--- src/rtl/game_ctrl_if.sv ---
// Move request handshake between a player-input requester and the game controller.
// The requester holds move_valid until it sees move_ack or move_err.
interface game_ctrl_if;
    logic       move_valid;
    logic       move_player;
    logic [3:0] move_pos;
    logic       move_ack;
    logic       move_err;

    modport master (
        output move_valid, move_player, move_pos,
        input  move_ack, move_err
    );

    modport slave (
        input  move_valid, move_player, move_pos,
        output move_ack, move_err
    );
endinterface

--- src/rtl/game_ctrl.sv ---
// Tic-tac-toe referee: validates moves, keeps the board, detects win/draw, forfeits idle turns.
//  state   | meaning
//  S_TURN  | waiting for the current player's move; turn timer running
//  S_CHECK | one cycle evaluating the board of the player who just moved
//  S_OVER  | game decided; board and result frozen until new_game
module game_ctrl #(
    parameter int FIRST_PLAYER   = 0,
    parameter int TIMEOUT_CYCLES = 50_000_000
) (
    input  logic        clk,
    input  logic        reset_n,
    input  logic        new_game,
    game_ctrl_if.slave  mv,
    output logic [8:0]  purp,
    output logic [8:0]  gold,
    output logic        turn,
    output logic        timeout,
    output logic        game_over,
    output logic [1:0]  winner,
    output logic [8:0]  win_line
);

    localparam int TW = (TIMEOUT_CYCLES > 2) ? $clog2(TIMEOUT_CYCLES) : 1;
    localparam logic [TW-1:0] T_LAST = TW'(TIMEOUT_CYCLES - 1);
    localparam logic FP = 1'(FIRST_PLAYER);

    // Ordered so that the lowest index wins when several lines complete at once.
    localparam logic [8:0] LINES [8] = '{9'h007, 9'h038, 9'h1C0, 9'h049,
                                         9'h092, 9'h124, 9'h111, 9'h054};

    typedef enum logic [1:0] {S_TURN, S_CHECK, S_OVER} state_t;

    state_t        state, state_nxt;
    logic [8:0]    purp_nxt, gold_nxt, win_line_nxt;
    logic [1:0]    winner_nxt;
    logic          turn_nxt, ack_q, ack_nxt, err_q, err_nxt, to_nxt;
    logic [3:0]    cnt, cnt_nxt;
    logic [TW-1:0] timer, timer_nxt;

    logic [8:0]    mover_brd, pos_mask, hit_mask;
    logic          hit, legal, expired;

    assign mv.move_ack = ack_q;
    assign mv.move_err = err_q;
    assign game_over   = (state == S_OVER);

    assign mover_brd = turn ? gold : purp;
    assign pos_mask  = 9'd1 << mv.move_pos;
    assign expired   = (timer == T_LAST);
    // A request is not re-judged while its previous rejection is still on the bus.
    assign legal     = mv.move_valid && !err_q && (mv.move_player == turn) &&
                       (mv.move_pos <= 4'd8) && (((purp | gold) & pos_mask) == 9'd0);

    always_comb begin
        hit      = 1'b0;
        hit_mask = '0;
        for (int i = 7; i >= 0; i--) begin
            if ((mover_brd & LINES[i]) == LINES[i]) begin
                hit      = 1'b1;
                hit_mask = LINES[i];
            end
        end
    end

    always_comb begin
        state_nxt    = state;
        purp_nxt     = purp;
        gold_nxt     = gold;
        turn_nxt     = turn;
        cnt_nxt      = cnt;
        winner_nxt   = winner;
        win_line_nxt = win_line;
        timer_nxt    = '0;
        ack_nxt      = 1'b0;
        err_nxt      = 1'b0;
        to_nxt       = 1'b0;
        if (new_game) begin
            state_nxt    = S_TURN;
            purp_nxt     = '0;
            gold_nxt     = '0;
            turn_nxt     = FP;
            cnt_nxt      = '0;
            winner_nxt   = '0;
            win_line_nxt = '0;
        end else begin
            case (state)
                S_TURN: begin
                    if (legal) begin
                        if (turn) gold_nxt = gold | pos_mask;
                        else      purp_nxt = purp | pos_mask;
                        cnt_nxt   = cnt + 4'd1;
                        ack_nxt   = 1'b1;
                        state_nxt = S_CHECK;
                    end else if (expired) begin
                        turn_nxt = ~turn;
                        to_nxt   = 1'b1;
                    end else begin
                        timer_nxt = timer + TW'(1);
                        err_nxt   = mv.move_valid && !err_q;
                    end
                end
                S_CHECK: begin
                    if (hit) begin
                        winner_nxt   = turn ? 2'b10 : 2'b01;
                        win_line_nxt = hit_mask;
                        state_nxt    = S_OVER;
                    end else if (cnt == 4'd9) begin
                        winner_nxt   = 2'b11;
                        win_line_nxt = '0;
                        state_nxt    = S_OVER;
                    end else begin
                        turn_nxt  = ~turn;
                        state_nxt = S_TURN;
                    end
                end
                S_OVER:  state_nxt = S_OVER;
                default: state_nxt = S_TURN;
            endcase
        end
    end

    always_ff @(posedge clk or negedge reset_n) begin
        if (!reset_n) begin
            state    <= S_TURN;
            purp     <= '0;
            gold     <= '0;
            turn     <= FP;
            cnt      <= '0;
            timer    <= '0;
            ack_q    <= 1'b0;
            err_q    <= 1'b0;
            timeout  <= 1'b0;
            winner   <= '0;
            win_line <= '0;
        end else begin
            state    <= state_nxt;
            purp     <= purp_nxt;
            gold     <= gold_nxt;
            turn     <= turn_nxt;
            cnt      <= cnt_nxt;
            timer    <= timer_nxt;
            ack_q    <= ack_nxt;
            err_q    <= err_nxt;
            timeout  <= to_nxt;
            winner   <= winner_nxt;
            win_line <= win_line_nxt;
        end
    end

endmodule

--- src/flat_wrapper.sv ---
// flat-port wrapper written by rule: the top's interface ports become plain ports
module game_ctrl_flat 
#(
    parameter int FIRST_PLAYER   = 0,
    parameter int TIMEOUT_CYCLES = 50_000_000
)
  (clk, reset_n, new_game, purp, gold, turn, timeout, game_over, winner, win_line, mv_move_valid, mv_move_player, mv_move_pos, mv_move_ack, mv_move_err);
  game_ctrl_if mv_i ();
  input  logic clk;
  input  logic reset_n;
  input  logic new_game;
  output logic [8:0] purp;
  output logic [8:0] gold;
  output logic turn;
  output logic timeout;
  output logic game_over;
  output logic [1:0] winner;
  output logic [8:0] win_line;
  input wire logic [$bits(mv_i.move_valid)-1:0] mv_move_valid;
  input wire logic [$bits(mv_i.move_player)-1:0] mv_move_player;
  input wire logic [$bits(mv_i.move_pos)-1:0] mv_move_pos;
  output wire logic [$bits(mv_i.move_ack)-1:0] mv_move_ack;
  output wire logic [$bits(mv_i.move_err)-1:0] mv_move_err;
  assign mv_i.move_valid = mv_move_valid;
  assign mv_i.move_player = mv_move_player;
  assign mv_i.move_pos = mv_move_pos;
  assign mv_move_ack = mv_i.move_ack;
  assign mv_move_err = mv_i.move_err;
  game_ctrl #(.FIRST_PLAYER(FIRST_PLAYER), .TIMEOUT_CYCLES(TIMEOUT_CYCLES)) u_core (.clk(clk), .reset_n(reset_n), .new_game(new_game), .mv(mv_i), .purp(purp), .gold(gold), .turn(turn), .timeout(timeout), .game_over(game_over), .winner(winner), .win_line(win_line));
endmodule
--- config.mk ---
export PLATFORM = ihp-sg13g2
export DESIGN_NAME = game_ctrl_flat
export DESIGN_NICKNAME = d
export VERILOG_FILES = /design/src/rtl/game_ctrl_if.sv /design/src/rtl/game_ctrl.sv /design/src/flat_wrapper.sv
export SDC_FILE = /design/constraint.sdc
export NUM_CORES = 1
export LEC_CHECK = 0
export BUFFER_PORTS_ARGS = -buffer_cell sg13g2_buf_2
export CAP_MARGIN = 10
export CORE_AREA = 18 18 133 136
export CTS_BUF_LIST = sg13g2_buf_4
export DETAILED_ROUTE_END_ITERATION = 10
export DIE_AREA = 0 0 151 154
export PLACE_DENSITY = 0.84
export SETUP_SLACK_MARGIN = 0.4
export SKIP_LAST_GASP = 1
export SYNTH_ARGS = -nofsm -noshare
export SYNTH_HDL_FRONTEND = slang
export SYNTH_SLANG_ARGS = --single-unit
--- constraint.sdc ---
create_clock -name clk -period 1.45 [get_ports clk]
set_input_delay 0.0725 -clock clk [delete_from_list [all_inputs] [get_ports clk]]
set_output_delay 0.0725 -clock clk [all_outputs]
set_load 0.005 [all_outputs]
==> flow_summary.yaml, run 1 <==
critical_path:
  endpoint_kind: "flip-flop"
  cp.required_ps: 1610
  r2r-start: "u_core.turn"
  ff2ff_path_depth: 10
  worstSetupStartpointType: "flip-flop"
  crit_arrival_ps: 1580
  crit_path_max_fanout: 8
  r2r_slack_ps: 30
  rr_endpoint: "u_core.win_line[4]"
  path_class: "flip-flop to flip-flop"
grt:
  grt_pass1_wl_um: 20500
  antenna_found_initial: 0
  grt_pass1_vias: 3329
  overflow: 0
  grt_use_total_pct: 7.63
  grt_max_degree: 17
synthesis:
  syn_area_mm2: 0.00645
  yosysMostFrequentCell: "dfrbpq_1"
  synthTopCellsByArea: "dfrbpq_1 (49%), nor2_1 (5.6%), nand2b_1 (4.4%)"
  syn_area_per_cell_um2: 16.2
  syn_nets: 408
  synthCells: 399
  synthFlopType: "dfrbpq_1"
  netlist-cell-type-count: 33
  netlist.top_cell.by_area: "dfrbpq_1"
  synth_warnings: 1
  ys_ff_latch: 65
  seq_area_frac_synth_pct: 49.4
  synth_common_cells: "dfrbpq_1 (65), nor2_1 (50), nand2b_1 (31), o21ai_1 (31), nand2_1 (29)"
  synth_top_area_share_pct: 49.4
routing:
  ant_nets: 0
  drc: 0
  via_per_inst: 6.13
  first_pass_iters: 4
  wl_um: 13100
  wl_per_cell_um: 23.7
  detail_route.iter0.violations: 217
  dr_total_vias: 3385
clock_network:
  htreeDepth: 4
  cts_sinks: 65
  clk_pin_slew_ps: 40
  cts_tree: "done"
  numCtsBuffers: 17
  insertion_delay_ps: 280
  clockBufferDepth: 2
  cts_root_buf: "buf_4"
sta:
  hold_viol_final: 0
  max_freq_mhz: 705
  period_share_pct: 97.9
  max_slew_margin_pct: 87.2
  tightest_slew_ps: 320
  min_period_ps: 1420
  setup_tns_ps: 0
  skew_ps: 6.93
  drv_fanout: 1
  slew_viol_final: 0
  rsz0062_at_grt: "true"
  finalSetupViolCount: 0
finish:
  fin_area_mm2: 0.00812
  syn2layout_area_growth_pct: 25.9
  seq_area_mm2: 0.00320
  drive_above_1_share_pct: 25.9
  num_antenna_cells: 0
  nNetsFinal: 548
  multi_input_area_mm2: 0.00325
  fillerInstances: 648
worst_hold_path:
  hold_depth: 3
  hold_end: "u_core.state[0]"
  hp-class: "primary input to flip-flop"
  min_from: "new_game"
floorplanning:
  die_w_um: 151
  start_util_pct: 49.6
  taps: 0
  die_y_um: 154
  dieArea_mm2: 0.0233
  io_pins: 43
  core-area_mm2: 0.0130
  num_rows: 30
outcome:
  violations: "fanout limit"
  status: "complete, but fails checks"
placement:
  dpl_cell_area_mm2: 0.00710
  globalplace.congestion: 0.481
  dp_hpwl_um: 9280
  io_buffers: 42
power:
  ir_drop_v: 0.00463
  powerDensity_mw_per_mm2: 438
  power.total_mw: 3.56
  p_leak_nw: 354
run:
  cap_violations: 0
state kept, by name (all words and copies together) (netlist names):
signal and flops:
u_core.turn 1, u_core.timer 26, u_core.mv.move_ack 1, u_core.gold 9
u_core.cnt 4, u_core.timeout 1, u_core.purp 9, u_core.state 2
u_core.winner 2, u_core.mv.move_err 1, u_core.win_line 9
kinds of logic after synthesis:
logic type / Yosys count / synth area share (%)
AOI/OAI and AO/OA: 60 / 9.23
xor gates and xnor gates: 27 / 6.08
and+or+nand+nor: 215 / 30.8
DFF: 65 / 49.4
muxes: 4 / 1.13
buffers and inverters: 28 / 3.43
cell type report:
cell class / count / share of cell area (%)
multi-input combinational: 306 / 40.1
sequential: 65 / 39.5
timing repair buffer: 136 / 15.5
clock buffer: 17 / 3.04
clock inverter: 15 / 1.01
inverter: 13 / 0.872
report_power, final:
part | internal [mW] | switching (mW) | total (mW)
Combinational | 0.0941 | 0.114 | 0.209
Clock | 0.457 | 0.438 | 0.895
Sequential | 2.44 | 0.00850 | 2.45
routing by layer:
layer / wire [um] / track usage (%)
Metal2: 7110 / 19.6
Metal3: 5400 / 11.6
Metal4: 566 / 0.115
Metal5: 12 / 0
critical path: stages, from the launching register on:
cell	delay, ps
dfrbpq_2	220
buf_8	100
buf_8	70
nand3b_1	150
and2_2	160
a21oi_2	100
buf_1	100
buf_1	70
nor2_1	30
a221oi_1	150
a21o_1	140
worst max path at each step:
stage                            from                  to  slack [ps]  cells past startpoint
final                     u_core.turn  u_core.win_line[4]          30                     10
after global routing      u_core.turn  u_core.win_line[6]         -50                      9
after CTS                 u_core.turn  u_core.win_line[3]         130                      9
after detailed placement  u_core.turn  u_core.win_line[0]          10                      9
after global placement    u_core.turn  u_core.win_line[2]          60                      9
after floorplan           u_core.turn         u_core.turn         100                      8
cells in the final DEF (no fill, tap or decap), types with 4 or more instances in the layout:
| cell type | n |
|---|---|
| nor3_1 | 7 |
| o21ai_1 | 31 |
| nand3b_1 | 7 |
| xor2_1 | 13 |
| nor2_1 | 27 |
| nor2_2 | 24 |
| nand2b_1 | 31 |
| a21oi_2 | 4 |
| nand4_1 | 9 |
| buf_8 | 8 |
| nor4_1 | 4 |
| dfrbpq_2 | 10 |
| nand2_1 | 26 |
| mux2_1 | 4 |
| nor3_2 | 6 |
| inv_1 | 28 |
| nor2b_1 | 11 |
| buf_1 | 66 |
| a21oi_1 | 12 |
| a22oi_1 | 4 |
| xnor2_1 | 14 |
| buf_2 | 57 |
| nand2_2 | 4 |
| or3_1 | 4 |
| dfrbpq_1 | 55 |
| buf_4 | 20 |
| and2_1 | 5 |
| or2_1 | 7 |
| nand3_1 | 20 |
| and4_1 | 4 |
| and3_1 | 4 |
| a221oi_1 | 6 |
| or4_1 | 6 |
| nor4_2 | 6 |
per-stage QoR:
step                util [%]  hold slack, ps  setup slack [ps]  instances
finish                  62.4            55.9              30.7        552
global route            62.4            29.5             -46.4        552
CTS                     60.5            33.6               129        536
detailed placement      54.6             247              13.6        476
global placement        54.6             242              60.3        476
floorplan                  -             160              99.4        399
repair_timing:
action / CTS / global route
pin swaps: 33 / 25
hold endpoints to repair: 3 / 0
gates cloned: 0 / 0
setup buffers: 26 / 16
hold buffers: 2 / 0
resized for setup: 47 / 26
setup endpoints to repair: 65 / 65
Power figures use the tool's default switching activity.
==> inputs of run 2 (changes only) <==
--- a/config.mk
+++ b/config.mk
@@ -11,6 +11,7 @@
 export CTS_BUF_LIST = sg13g2_buf_4
 export DETAILED_ROUTE_END_ITERATION = 10
 export DIE_AREA = 0 0 151 154
+export GPL_ROUTABILITY_DRIVEN = 0
 export PLACE_DENSITY = 0.84
 export SETUP_SLACK_MARGIN = 0.4
 export SKIP_LAST_GASP = 1
==> constraint.sdc (replaced) <==
create_clock -name clk -period 1.45 [get_ports clk]
set_input_delay 0.29 -clock clk [delete_from_list [all_inputs] [get_ports clk]]
set_output_delay 0.29 -clock clk [all_outputs]
set_load 0.005 [all_outputs]
==> run 2 against run 1 <==
  * The run still ends with fanout limit unresolved
  * Flip-flop and latch count did not move
  * Largest power group unchanged
  * Sequential share of layout area rose by 0.45 points
  * Power rose by 0.26%
  * Critical path depth fell by 2
  * Routed wire length rose by 1.8%
  * Largest cell class unchanged
==> flow_summary.yaml, run 2 (synthesis gave the netlist of run 1 again) <==
routing:
  ant_nets: 0
  via_per_inst: 6.25
  dr_total_vias: 3405
  first_pass_iters: 4
  drc: 0
  detail_route.iter0.violations: 272
  wl_um: 13300
  wl_per_cell_um: 24.5
sta:
  tightest_slew_ps: 339
  period_share_pct: 96.2
  fin_ws_ps: 55.6
  hold_viol_final: 0
  rsz0062_at_grt: "true"
  max_freq_mhz: 717
  skew_ps: 5.44
  fin_hold_ws_ps: 181
  slew_viol_final: 0
  min_period_ps: 1390
  drv_fanout: 1
  max_slew_margin_pct: 86.5
  finalSetupViolCount: 0
floorplanning:
  dieArea_mm2: 0.0233
  io_pins: 43
  taps: 0
  start_util_pct: 49.6
  die_w_um: 151
  die_y_um: 154
  num_rows: 30
  core-area_mm2: 0.0130
critical_path:
  worst-path-buf-inv: 2
  crit_slowest_cell: "dfrbpq_2"
  crit_arrival_ps: 1570
  crit_chain: "xnor2_1 -> nand3b_1 -> a221oi_1 -> nand3_1 -> buf_2 -> buf_2 -> a22oi_1 -> mux2_1"
  cp_common_cell: "buf_2"
  crit_path_max_fanout: 6
  worstSetupStartpointType: "flip-flop"
  cp_top_family: "simple AND/OR/NAND/NOR gates"
  cp.required_ps: 1620
  endpoint_kind: "flip-flop"
  cpPeakStageDelay_ps: 260
  path_class: "flip-flop to flip-flop"
worst_hold_path:
  hp-class: "primary input to flip-flop"
finish:
  multi_input_area_mm2: 0.00324
  fillerInstances: 656
  seq_area_mm2: 0.00319
  mostFrequentLayoutCells: "buf_1 (62), dfrbpq_1 (60), buf_2 (58)"
  drive_above_1_share_pct: 25.3
  num_antenna_cells: 0
  nNetsFinal: 541
  fin_area_mm2: 0.00800
  largest_reg_flops: 26
  top_register: "u_core.timer"
  final_common_cell: "buf_1"
  syn2layout_area_growth_pct: 24.1
clock_network:
  htreeDepth: 4
  clk_pin_slew_ps: 40
  insertion_delay_ps: 280
  cts_tree: "done"
  numCtsBuffers: 17
  cts_root_buf: "buf_4"
  clockBufferDepth: 2
  cts_sinks: 65
outcome:
  status: "complete, but fails checks"
  violations: "fanout limit"
grt:
  overflow: 0
  grt_max_degree: 17
  grt_use_total_pct: 7.99
  grt_pass1_vias: 3325
  antenna_found_initial: 0
  grt_pass1_wl_um: 21100
placement:
  pre_cts_slack_ps: -31.7
  io_buffers: 42
  dp_hpwl_um: 9860
  dpl_cell_area_mm2: 0.00726
power:
  p_leak_nw: 358
  ir_drop_v: 0.00779
  powerDensity_mw_per_mm2: 446
run:
  cap_violations: 0
[run 2: cell types whose count changed in the layout (fill, tap and decap cells not counted), sizes merged]
cell         delta
buf             -5
dlygate4sd3     -2
[run 2: where the power goes]
| group | internal (mW) | total [mW] | switching, mW |
|---|---|---|---|
| Sequential | 2.44 | 2.46 | 0.0138 |
| Combinational | 0.0932 | 0.203 | 0.110 |
| Clock | 0.457 | 0.906 | 0.449 |
| Total | 2.99 | 3.56 | 0.572 |
[run 2: worst reg2reg max path: stages, from the launching register on]
cell	delay (ps)
dfrbpq_2	260
xnor2_1	110
nand3b_1	130
a221oi_1	150
nand3_1	160
buf_2	120
buf_2	80
a22oi_1	90
mux2_1	180
[run 2: metrics by stage]
stage               std cells  total power [mW]  util, %  setup TNS [ps]
detailed placement        489              2.65     55.8            -147
CTS                       535              3.57     60.4               0
global placement          489              2.64     55.8               0
finish                    545              3.56     61.5               0
floorplan                 399              2.58        -               0
global route              545              3.68     61.5            -897
[run 2: path summary, 6_finish.rpt]
path / startpoint / endpoint / slack, ps / cells past startpoint
max: u_core.turn / u_core.turn / 60 / 8
min: mv_move_valid / u_core.mv.move_err / 180 / 3
max reg2reg: u_core.turn / u_core.turn / 60 / 8
min reg2reg: u_core.mv.move_err / u_core.mv.move_err / 290 / 1
max in group asynchronous: reset_n / u_core.win_line[4] / 770 / 3
min in group asynchronous: reset_n / u_core.timer[18] / 220 / 1
[run 2: repair_timing]
action / CTS / global route
gates resized for setup: 36 / 15
hold buffers: 0 / 0
endpoints found under the setup margin: 66 / 68
pin swaps: 20 / 17
setup buffers: 14 / 10
[run 2: final cells by class]
type / instances / area share [%]
Inverter: 13 / 0.884
Sequential cell: 65 / 39.9
Timing Repair Buffer: 129 / 14.6
Clock inverter: 15 / 1.02
Multi-Input combinational cell: 306 / 40.5
Clock buffer: 17 / 3.08
[run 2: per-layer routing]
metal | GRT usage, % | vias up | wire, um
Metal2 | 21.0 | 1564 | 7270
Metal5 | 0 | - | 0
Metal3 | 11.5 | 125 | 5440
Metal1 | - | 1716 | -
Metal4 | 0.365 | 0 | 620
==> inputs of run 3 (changes only) <==
==> constraint.sdc (replaced) <==
create_clock -name clk -period 1.45 [get_ports clk]
set_input_delay 0.29 -clock clk [delete_from_list [all_inputs] [get_ports clk]]
set_output_delay 0.29 -clock clk [all_outputs]
set_load 0.05 [all_outputs]
==> run 3 against run 2 <==
  * The flow still finishes with violations (fanout limit)
  * Via count shrank 3.6%
  * Cell count down 2.0%
  * Power grew 0.32%
  * Utilization fell by 0.14 points
  * Critical path depth grew 2
  * Register-to-register slack worse by 20 ps
  * Die area unchanged
  * Routed wire length is 6.6% lower
  * Setup slack got worse by 21 ps
  * Maximum frequency shrank 1.5%
  * Critical path type unchanged
  * Critical endpoint is now u_core.cnt[0]
  * Largest cell class is now registers
==> flow_summary.yaml, run 3 (synthesis gave the netlist of run 1 again) <==
outcome:
  status: "complete, but fails checks"
  violations: "fanout limit"
clock_network:
  clockBufferDepth: 2
  cts_tree: "done"
  cts_root_buf: "buf_4"
  htreeDepth: 4
  clk_pin_slew_ps: 40
  insertion_delay_ps: 280
  holdBufCountCts: 0
  numCtsBuffers: 17
  cts_sinks: 65
critical_path:
  critPathCapture: "u_core.cnt[0]"
  crit_chain: "buf_8 -> xnor2_1 -> nand3b_1 -> a221oi_1 -> buf_1 -> nand4_1 -> buf_4 -> buf_1 -> xnor2_1 -> nor2_1"
  rr_endpoint: "u_core.cnt[0]"
  cpPeakStageDelay_ps: 240
  crit_path_max_fanout: 7
  r2r_slack_ps: 30
  critPathLaunch: "u_core.turn"
  endpoint_kind: "flip-flop"
  r2r-start: "u_core.turn"
  path_class: "flip-flop to flip-flop"
  crit_slowest_cell: "dfrbpq_2"
  cp.required_ps: 1610
  ff2ff_path_depth: 10
  crit_arrival_ps: 1570
  worstSetupStartpointType: "flip-flop"
finish:
  seq_area_mm2: 0.00320
  mostFrequentLayoutCells: "dfrbpq_1 (54), buf_2 (46), buf_1 (46)"
  instances_no_fill: 534
  top_register: "u_core.timer"
  nNetsFinal: 530
  syn2layout_area_growth_pct: 23.8
  multi_input_area_mm2: 0.00317
  final_common_cell: "dfrbpq_1"
  drive_above_1_share_pct: 25.7
  num_antenna_cells: 0
  largest_reg_flops: 26
  fillerInstances: 677
floorplanning:
  dieArea_mm2: 0.0233
  taps: 0
  die_w_um: 151
  num_rows: 30
  die_y_um: 154
  start_util_pct: 49.6
  core-area_mm2: 0.0130
  io_pins: 43
grt:
  antenna_found_initial: 0
  grt_pass1_vias: 3292
  grt_use_total_pct: 7.41
  grt_max_degree: 17
  overflow: 0
  grt_pass1_wl_um: 20000
routing:
  drc: 0
  first_pass_iters: 4
  detail_route.iter0.violations: 309
  wl_per_cell_um: 23.3
  wl_metal4_um: 496
  wl_metal2_um: 6640
  via_per_inst: 6.14
  wl_metal3_um: 5320
  dr_total_vias: 3281
  top_layer: "Metal4"
  ant_nets: 0
  wl_um: 12500
sta:
  hold_viol_final: 0
  max_slew_margin_pct: 87.0
  fin_hold_ws_ps: 174
  slew_viol_final: 0
  finalSetupViolCount: 0
  skew_ps: 5.54
  period_share_pct: 97.6
  drv_fanout: 1
  max_freq_mhz: 707
  tightest_slew_ps: 327
  min_period_ps: 1420
  rsz0062_at_grt: "true"
power:
  ir_drop_v: 0.00351
  p_leak_nw: 361
  powerDensity_mw_per_mm2: 448
worst_hold_path:
  hp-class: "primary input to flip-flop"
placement:
  io_buffers: 42
  dp_hpwl_um: 9030
  place_inst: 481
run:
  cap_violations: 0
run 3: changes by cell type in the layout (fill, tap and decap cells not counted), sizes merged:
| cell | before | now |
|---|---|---|
| buf | 146 | 135 |
run 3: repair_timing:
| action | in CTS | in global routing |
|---|---|---|
| setup buffers | 9 | 12 |
| pin swaps | 38 | 10 |
| gates resized for setup | 38 | 31 |
| endpoints found under the setup margin | 67 | 79 |
run 3: worst min-delay path by stage:
stage                     cells after the start                  to                from
final                                         3  u_core.mv.move_err       mv_move_valid
after global routing                          3  u_core.mv.move_err       mv_move_valid
after CTS                                     3  u_core.mv.move_err       mv_move_valid
after detailed placement                      1  u_core.mv.move_err  u_core.mv.move_err
after global placement                        1  u_core.mv.move_err  u_core.mv.move_err
after floorplan                               1     u_core.timer[0]     u_core.timer[0]
run 3: area by class of cell:
cell class              count  share of cell area, %
clock inverters            15                   1.02
clock buffers              17                   3.09
multi-input cells         306                   39.7
inverters                  13                  0.932
flip-flops and latches     65                   40.1
repair buffers            118                   15.2
run 3: worst max-delay path, delay by kind of cell, from the launching register on:
family / cells / cell delay, ps
compound gates: 1 / 140
flops: 1 / 240
buf+inv: 4 / 420
xor+xnor: 2 / 180
simple gates: 3 / 320
run 3: metal layers:
layer,vias to the layer above,track usage (%)
Metal1,1695,-
Metal2,1488,18.6
Metal3,98,11.4
Metal4,0,0.269
Metal5,-,0
run 3: power breakdown:
group / switching (mW) / internal, mW
combinational: 0.115 / 0.0907
clock: 0.457 / 0.457
sequential: 0.0132 / 2.44
total: 0.585 / 2.99
run 3: per-stage QoR:
step	TNS (ps)	utilization (%)	power, mW	cell area (um^2)	worst slack, ps
4_1_cts	0	59.6	3.57	7760	80.7
3_5_place_dp	-373	55.4	2.66	7200	-57.7
5_1_grt	-1900	61.4	3.69	7980	-82.0
2_1_floorplan	-33.8	-	2.58	6530	-33.8
6_report	0	61.4	3.58	7980	34.8
3_3_place_gp	0	55.4	2.65	7200	1.78
